===== src/rtl/mask_enc_pkg.sv =====
// Shared types and constants for the 32-bit register-mask encoder.
package mask_enc_pkg;

  localparam int MASK_W     = 32;
  localparam int MASK_IDX_W = 5;

  typedef enum logic {
    IDLE  = 1'b0,
    DRAIN = 1'b1
  } state_e;

endpackage


===== src/rtl/prienc_32.sv =====
// Combinational WIDTH-to-IDX_W priority encoder with a "one bit left" flag.
// Scan direction: MSB-first when MASK_ENC_MSB_FIRST_EN is defined, else LSB-first.
module prienc_32
  import mask_enc_pkg::*;
#(
  parameter  int WIDTH = MASK_W,
  localparam int IDX_W = $clog2(WIDTH)
) (
  input  logic [WIDTH-1:0] vec,
  output logic [IDX_W-1:0] idx,
  output logic             one_left
);

  // NOTE: idx gets a default before the loop so no path leaves it unassigned (no latch).
  always_comb begin
    idx = '0;
`ifdef MASK_ENC_MSB_FIRST_EN
    for (int i = 0; i < WIDTH; i++) begin
      if (vec[i]) idx = IDX_W'(i);
    end
`else
    for (int i = WIDTH - 1; i >= 0; i--) begin
      if (vec[i]) idx = IDX_W'(i);
    end
`endif
  end

  // Clearing the lowest set bit leaves zero only when exactly one bit was set.
  assign one_left = (vec != '0) && ((vec & (vec - WIDTH'(1))) == '0);

endmodule


===== src/rtl/mask_encoder_32.sv =====
// Sequential mask encoder: accepts a multi-hot mask, emits one index per handshake.
// Emission order is descending when MASK_ENC_MSB_FIRST_EN is defined.
module mask_encoder_32
  import mask_enc_pkg::*;
#(
  parameter  int WIDTH = MASK_W,
  localparam int IDX_W = $clog2(WIDTH)
) (
  input  logic             clock,
  input  logic             ctrl_reset_n,
  input  logic             in_valid,
  output logic             in_ready,
  input  logic [WIDTH-1:0] in_mask,
  output logic             in_zero,
  output logic             out_valid,
  input  logic             out_ready,
  output logic [IDX_W-1:0] out_index,
  output logic             out_last,
  output logic             busy
);

  state_e           state_q, state_d;
  logic [WIDTH-1:0] pending_q, pending_d;
  logic             in_zero_q, in_zero_d;

  logic [IDX_W-1:0] enc_idx;
  logic             enc_one_left;

  prienc_32 #(.WIDTH(WIDTH)) u_prienc (
    .vec      (pending_q),
    .idx      (enc_idx),
    .one_left (enc_one_left)
  );

  always_comb begin
    state_d   = state_q;
    pending_d = pending_q;
    in_zero_d = 1'b0;
    case (state_q)
      IDLE: begin
        if (in_valid) begin
          if (in_mask != '0) begin
            pending_d = in_mask;
            state_d   = DRAIN;
          end else begin
            in_zero_d = 1'b1;
          end
        end
      end
      DRAIN: begin
        if (out_ready) begin
          pending_d = pending_q & ~(WIDTH'(1) << enc_idx);
          if (enc_one_left) state_d = IDLE;
        end
      end
      default: state_d = IDLE;
    endcase
  end

  // NOTE: state registers use non-blocking assignments so all flops update together.
  always_ff @(posedge clock or negedge ctrl_reset_n) begin
    if (!ctrl_reset_n) begin
      state_q   <= IDLE;
      pending_q <= '0;
      in_zero_q <= 1'b0;
    end else begin
      state_q   <= state_d;
      pending_q <= pending_d;
      in_zero_q <= in_zero_d;
    end
  end

  // Outputs depend only on registered state, never on in_* or out_ready.
  assign in_ready  = (state_q == IDLE);
  assign out_valid = (state_q == DRAIN);
  assign busy      = (state_q == DRAIN);
  assign out_index = enc_idx;
  assign out_last  = (state_q == DRAIN) && enc_one_left;
  assign in_zero   = in_zero_q;

endmodule


===== config.mk =====
export PLATFORM = asap7
export DESIGN_NAME = mask_encoder_32
export DESIGN_NICKNAME = d
export VERILOG_FILES = /design/src/rtl/mask_enc_pkg.sv /design/src/rtl/prienc_32.sv /design/src/rtl/mask_encoder_32.sv
export SDC_FILE = /design/constraint.sdc
export NUM_CORES = 1
export LEC_CHECK = 0
export BUFFER_PORTS_ARGS = -buffer_cell BUFx3_ASAP7_75t_R
export CAP_MARGIN = 0
export CORE_MARGIN = 1
export CORE_UTILIZATION = 50
export CORNER = WC
export DETAILED_ROUTE_END_ITERATION = 10
export PLACE_DENSITY_LB_ADDON = 0.2
export SETUP_SLACK_MARGIN = 2.0
export SLEW_MARGIN = 20
export SYNTH_ARGS = -nofsm -noshare
export SYNTH_HDL_FRONTEND = slang
export SYNTH_SLANG_ARGS = --single-unit

===== constraint.sdc =====
# times in ps, capacitances in fF
create_clock -name clock -period 590 [get_ports clock]
set_input_delay 59 -clock clock [delete_from_list [all_inputs] [get_ports clock]]
set_output_delay 59 -clock clock [all_outputs]
set_load 2 [all_outputs]

# [Word-level counts from Yosys, hierarchy flattened]
# Index checks and enable logic that the tools add are counted.
[classes] bitwise=4 mul=0 addsub=1 magnitude_cmp=0 shifts=1 reduce_logical=6 n_eq_ne=3 div_mod_pow=0 mux=44
[op_table] op="$mux 5" count=32
[op_table] op="$mux 32" count=3
[op_table] op="$and 32x32->32" count=2
[op_table] op="$pmux 32 s2" count=1
[op_table] op="$reduce_bool 32->1" count=2
[op_table] op="$logic_not 32->1" count=1
[op_table] op="$not 32->32" count=1
[op_table] op="$shl 1x5->32 const A" count=1
[op_table] op="$sub 32x1->32 const B" count=1
[op_table] op="$mux 1" count=7
[op_table] op="$ne 2x2->1 const B" count=2
[op_table] op="$reduce_and 3->1" count=1
[op_table] op="$logic_and 1x1->1" count=2
[op_table] op="$ne 2x1->1 const B" count=1
[op_table] op="$pmux 1 s2" count=1
[op_table] op="$not 1->1" count=1
[word_totals] mem_bits_ro=0 word_cells=62 out_inout_bits=10 reg_bits=34 memories=0 ramBits=0 latch_bits=0

# [Logic depth before layout (Yosys ltp)]
# Gate-level depths: netlist of the first run.
[logic_depth] word_depth=37 ltp_mapped=10 mapped_depth_nobuf=8

# [Modules after synthesis]
# Synthesis of the first run repeated with hierarchy kept, for this count alone.
[hier_totals] cells_unflattened=427 area_unflattened_um2=49.018
[by_module_without_submodules] mod="mask_encoder_32" area_each_um2=37.689 n_inst=1 cells_each=308 seq_area_each_um2=12.889
[by_module_without_submodules] mod="prienc_32" area_each_um2=11.329 n_inst=1 cells_each=119 seq_area_each_um2=0.000

# [Least setup slack after synthesis of the first run]
# No wires, ideal clock.
[synth_path] path_kind="reg-to-output" start="register pending_q[10]" end="output out_last" stages_incl_launch_ff=10 setup_slack_ps=22.9 arrival_time_ps=508.1 path_cell_list="DFFASRHQNx1 > BUFx6f > AND4x1 > BUFx6f > AND5x2 > AND3x1 > AO21x1 > AND5x1 > AND4x1 > AND3x2"
[synth_between] elab_chain_len=5
[synth_rtl] item="from (decl)" line="mask_encoder_32.sv:23" rtl="logic [WIDTH-1:0] pending_q, pending_d;"
[synth_rtl] item="from (signal assigned)" line="mask_encoder_32.sv:68" rtl="pending_q <= pending_d;"
[synth_rtl] item="$sub 32x1->32" line="prienc_32.sv:29" rtl="assign one_left = (vec != '0) && ((vec & (vec - WIDTH'(1))) == '0);"
[synth_rtl] item="$and 32x32->32" line="prienc_32.sv:29"
[synth_rtl] item="$logic_not 32->1" line="prienc_32.sv:29"
[synth_rtl] item="$logic_and 1x1->1 *" line="prienc_32.sv:29"
[synth_rtl] item="$logic_and 1x1->1 *" line="mask_encoder_32.sv:78" rtl="assign out_last = (state_q == DRAIN) && enc_one_left;"
[synth_rtl] item="to (decl)" line="mask_encoder_32.sv:18" rtl="output logic out_last,"
# Every way passes the cells marked *; elsewhere a longest branch is shown, timed or not.

# [Worst setup path after layout of the first run]
[layout_path] start="register pending_q[12]" end="output out_last"
# Same word-level chain as after synthesis.

==> results of run 1 <==
[report_power, final]
group	internal [µW]	switching (µW)
sequential	71.6	13.2
clock	18.0	17.9
combinational	236	200
[timing repair]
item | CTS | global route
pin swaps | 15 | 3
hold endpoints to repair | 39 | 14
setup buffers | 12 | 4
gates resized for setup | 11 | 1
setup endpoints to repair | 3 | 3
hold buffers | 6 | 14
[cell usage in the layout (no fill, tap or decap), types with 2 or more instances in the layout]
master / netlist / routed
AND2x2: 11 / 11
AND3x1: 19 / 17
AND3x2: 1 / 2
AND3x4: 1 / 2
AND4x1: 16 / 14
AND4x2: 0 / 2
AND5x1: 2 / 2
AND5x2: 2 / 2
AO21x1: 44 / 44
AO21x2: 5 / 5
AO22x1: 3 / 3
AO22x2: 9 / 9
AO32x1: 2 / 2
AOI21x1: 8 / 8
BUFx2: 13 / 75
BUFx3: 6 / 48
BUFx6f: 9 / 2
DFFASRHQNx1: 34 / 34
INVx1: 18 / 16
INVx2: 0 / 2
MAJx2: 4 / 4
NAND2x1: 16 / 16
NOR2x1: 15 / 15
OA211x2: 8 / 8
OA21x2: 21 / 21
OAI21x1: 19 / 19
OR4x1: 5 / 5
OR5x1: 5 / 5
TIEHIx1: 1 / 34
[path summary, 6_finish.rpt]
kind	startpoint	endpoint	slack [ps]
min in group asynchronous	ctrl_reset_n	busy	19
worst max-delay path	pending_q[12]	out_last	-38
worst min-delay path	in_mask[0]	pending_q[0]	5
worst max register to register	pending_q[12]	busy	69
max in group asynchronous	ctrl_reset_n	pending_q[16]	526
worst min register to register	busy	in_zero	117
[cell families after synthesis]
group	synth area share, %
AOI/OAI and AO/OA	32.4
and+or+nand+nor	23.9
buffers and inverters	9.70
DFF	32.6
adders and majority gates	1.33
other	0.111
[cell type report]
cell class	instances	area [µm²]	area share (%)
Clock buffer	8	0.816	1.62
Inverter	18	0.816	1.62
Multi-Input combinational cell	220	22.9	45.6
Sequential cell	34	12.9	25.6
Tap cell	64	1.87	3.71
Tie cell	34	1.49	2.95
Timing Repair Buffer	119	9.52	18.9
[critical path, delay by kind of cell, from the launching register on]
kind | cells | cell delay (ps)
compound gates | 1 | 27
buf+inv | 1 | 26
flops | 1 | 106
simple gates | 6 | 331
[registers in the layout, summed over array words and instances (netlist names)]
name and flops:
pending_q 32, busy 1, in_zero 1
[layer usage]
metal	up-vias	wire length, µm
M7	-	0
M6	0	0
M5	0	31
M4	35	94
M3	249	443
M2	1871	335
M1	1326	-
[stage by stage]
stage               util (%)  TNS (ps)  power (µW)  hold slack [ps]  instance area, µm²
global route            65.8     -74.2         580            0.280                50.3
finish                  65.8     -42.6         558             4.81                50.3
global placement        60.8         0         497             87.4                46.5
CTS                     64.0     -42.7         552            0.483                49.0
detailed placement      60.8         0         498             87.7                46.5
floorplan                  -         0         429             30.8                41.0
==> results.toml, run 1 <==
[floorplanning]
dieArea_um2 = 119
die_y_um = 10.9
fp.dieW_um = 10.9
pin_count = 46
core_area_um2 = 76.5
start_util_pct = 51.7
rows = 32

[cells_and_area]
diodes = 0
nets = 468
finalNonFillerCells = 497
drive_gt1_share_pct = 45.3
syn_to_final_growth_pct = 27.3
num-fill-cells = 432

[hold_path]
hold_depth = 2
min_path_type = "in -> reg"

[routing]
wire_per_inst_um = 1.82
viasPerCell = 7.00
vias = 3481
remaining_drc_errors = 0
drtIter0Drc = 60
ant_nets = 0
routed_wl_um = 904
drt_first_pass_iters = 6

[synthesis]
syn_area_um2 = 39.5
synth-main-ff-cell = "DFFASRHQNx1"
synthDistinctLibCells = 32
syn_inst = 302
yosysSeqAreaShare_pct = 32.6
ys_warn_count = 1
avgSynthCellArea_um2 = 0.131
yosysMostFrequentCell = "AO21x1"
async_flop_share_pct = 100
synth_area_leader_cell = "DFFASRHQNx1"
synthTopCellsByArea = "DFFASRHQNx1, AO21x1, OAI21x1"
yosysTopAreaCellShare_pct = 32.6
yosys_register_bits = 34
synth_commonest_cells = "AO21x1, DFFASRHQNx1, OA21x2, AND3x1, OAI21x1"

[status]
run_status = "finished, violations left"
violations = "setup timing"

[power_and_ir_drop]
peakVddDrop_uv = 3230
leakage_uw = 0.578
powerDensity_mw_per_mm2 = 11100

[timing]
worst_slack_ps = -38.4
finalMaxSlewViolations = 0
hold_viol_final = 0
finClkSkew_ps = 9.14
slew_headroom_pct = 33.7
max_freq_mhz = 1590
setup_viol = 2
min_period_over_period_pct = 107
period_needed_ps = 628
worstMarginPinSlew_ps = 212
rsz0062_at_grt = "yes"

[critical_path]
required_ps = 531
critical_path.cell_chain = "AND4x1 -> AND5x2 -> AND3x1 -> AO21x1 -> AND5x1 -> AND4x1 -> AND3x2 -> BUFx6f"
cp-end-kind = "primary output"
critPathLaunchType = "flop"
cpMostUsedCell = "AND4x1"
arrival_ps = 569
rr_worst_depth = 10
cp_max_fo = 5
slowest_stage = "DFFASRHQNx1"
path_class = "reg -> out"
cpPeakStageDelay_ps = 106

[cts]
root_buffer = "BUFx2"
cts_max_level = 2
clk_latency_ps = 78
clock-sinks = 34
cts.path.max_buffers = 2
cts_tree = "done"
clk_pin_slew_worst_paths_ps = 52
cts-buffers-inserted = 5

[run]
max_cap_viol_count = 0

[global_routing]
track_usage_pct = 9.19
grt_max_degree = 37
top_usage_layer = "M2"
grt_use_m2_pct = 21.5
grt_pass1_wl_um = 1420
grt-ovfl-total = 0
grt_pass1_vias = 3017
m3_usage_pct = 18.1
gr-usage-m4_pct = 2.64

[placed_design]
dp.cells = 453
pre_cts_ws_ps = 16.1
port_buffers = 45
dp_hpwl_um = 672
place_congestion = 0.580
Note: power is estimated with default switching activity, not from simulation.
==> run 2, diff against run 1 <==
--- a/config.mk
+++ b/config.mk
@@ -5,14 +5,17 @@
 export SDC_FILE = /design/constraint.sdc
 export NUM_CORES = 1
 export LEC_CHECK = 0
+export ABC_CLOCK_PERIOD_IN_PS = 590
 export BUFFER_PORTS_ARGS = -buffer_cell BUFx3_ASAP7_75t_R
 export CAP_MARGIN = 0
 export CORE_MARGIN = 1
 export CORE_UTILIZATION = 50
 export CORNER = WC
 export DETAILED_ROUTE_END_ITERATION = 10
+export MAX_ROUTING_LAYER = M5
 export PLACE_DENSITY_LB_ADDON = 0.2
 export SETUP_SLACK_MARGIN = 2.0
+export SKIP_LAST_GASP = 1
 export SLEW_MARGIN = 20
 export SYNTH_ARGS = -nofsm -noshare
 export SYNTH_HDL_FRONTEND = slang
==> run 2 against run 1 <==
The flow still finishes with violations (setup timing). First-iteration DRC count is 45% higher. Hold slack better by 0.19 ps. Clock skew is 0.50 ps lower. Global-route usage is 3.1 points higher. Design area is 0.43% higher. Clock power hardly changed. Maximum frequency is 1.3% lower. Count of clock-buffer cells in the layout stayed put. Core utilization is 0.29 points higher. Cell count is 0.60% higher. Flip-flop and latch count stayed put. Wire length is 1.7% higher. Critical endpoint unchanged. Largest power group unchanged.
==> results.toml, run 2 (synthesis gave the netlist of run 1 again) <==
[routing]
ant_nets = 0
wire_per_inst_um = 1.84
remaining_drc_errors = 0
drt_first_pass_iters = 3
vias = 3456
drtIter0Drc = 87
routed_wl_um = 919
viasPerCell = 6.91

[hold_path]
min_path_type = "in -> reg"

[power_and_ir_drop]
leakage_uw = 0.580
finalPower_uw = 558
powerDensity_mw_per_mm2 = 11000
peakVddDrop_uv = 3380

[timing]
hold_viol_final = 0
setup_viol = 2
finClkSkew_ps = 8.64
finalMaxSlewViolations = 0
whs_ps = 5.01
worstMarginPinSlew_ps = 210
min_period_over_period_pct = 108
worst_slack_ps = -46.4
slew_headroom_pct = 34.3
rsz0062_at_grt = "yes"
max_freq_mhz = 1570
period_needed_ps = 636
finalSetupTns_ps = -53.1

[global_routing]
track_usage_pct = 12.3
grt_pass1_wl_um = 1470
grt-ovfl-total = 0
grt_max_degree = 37
grt_use_m2_pct = 21.8
gr-usage-m4_pct = 1.87
grt_pass1_vias = 3132
m3_usage_pct = 19.2
top_usage_layer = "M2"

[status]
run_status = "finished, violations left"
violations = "setup timing"

[cells_and_area]
syn_to_final_growth_pct = 27.8
finalNonFillerCells = 500
final_common_cell = "BUFx2"
diodes = 0
final_cell_mix = "BUFx2, BUFx3, AO21x1, DFFASRHQNx1, TIEHIx1"
nets = 471
regMostFlops = "pending_q"
largest_register_ff_count = 32
drive_gt1_share_pct = 45.6

[cts]
clk_pin_slew_worst_paths_ps = 51
root_buffer = "BUFx2"
cts-buffers-inserted = 5
cts_tree = "done"
clk_latency_ps = 78
cts.path.max_buffers = 2
cts_max_level = 2
clock-sinks = 34

[floorplanning]
pin_count = 46
rows = 32
die_y_um = 10.9
start_util_pct = 51.7
dieArea_um2 = 119
fp.dieW_um = 10.9
core_area_um2 = 76.5

[critical_path]
path_class = "reg -> out"
arrival_ps = 577
cp-end-kind = "primary output"
cp_max_fo = 5
required_ps = 531
critPathLaunchType = "flop"

[placed_design]
dp.cells = 454
place_congestion = 0.622
dp_hpwl_um = 692
port_buffers = 45

[run]
max_cap_viol_count = 0
==> run 2: worst paths after layout <==
check / to / cells past startpoint / start / slack [ps]
max: out_last / 8 / pending_q[11] / -46
max reg2reg: busy / 10 / pending_q[11] / 63
min: pending_q[19] / 3 / in_mask[19] / 5
min in group asynchronous: busy / 2 / ctrl_reset_n / 20
max in group asynchronous: pending_q[7] / 2 / ctrl_reset_n / 525
min reg2reg: pending_q[30] / 2 / pending_q[30] / 117
==> run 2: through the flow <==
step                utilization [%]  area, µm²  setup slack (ps)
floorplan                         -       41.0              22.9
global placement               60.9       46.6              20.8
detailed placement             60.9       46.6              18.8
CTS                            63.4       48.5             -37.8
global route                   66.1       50.5             -61.1
finish                         66.1       50.5             -46.4
==> run 2: area by class of cell <==
cell class / count / area [µm²]
Clock buffer: 8 / 0.816
Fill cell: 448 / 26.0
Inverter: 18 / 0.816
Multi-Input combinational cell: 220 / 22.9
Sequential cell: 34 / 12.9
Tap cell: 64 / 1.87
Tie cell: 34 / 1.49
Timing Repair Buffer: 122 / 9.74
==> run 2: timing repair <==
action	in CTS	in global routing
hold endpoints to repair	35	24
setup buffers	7	4
gates resized for setup	11	1
pin swaps	15	6
hold buffers	3	24
endpoints found under the setup margin	3	3
==> run 2: report_power, final <==
group	internal, µW	total (µW)	leakage [µW]	switching (µW)
Sequential	71.6	85.2	0.0693	13.5
Combinational	235	437	0.497	201
Clock	18.0	36.0	0.0132	18.0
==> run 2: metal layers <==
metal | routed length (µm) | vias to the layer above | part of all wire (%)
M1 | - | 1332 | -
M2 | 339 | 1859 | 37
M3 | 464 | 224 | 50
M4 | 81 | 41 | 8.8
M5 | 32 | 0 | 3.5
M6 | 0 | 0 | 0
M7 | 0 | - | 0
==> run 2: worst max-delay path, stage by stage (launching register included) <==
cell and delay (ps):
DFFASRHQNx1 100, AND4x2 70, AND5x2 73, AND3x1 46, AO21x1 27, AND5x1 55, AND4x1 54, AND3x2 47
BUFx6f 26
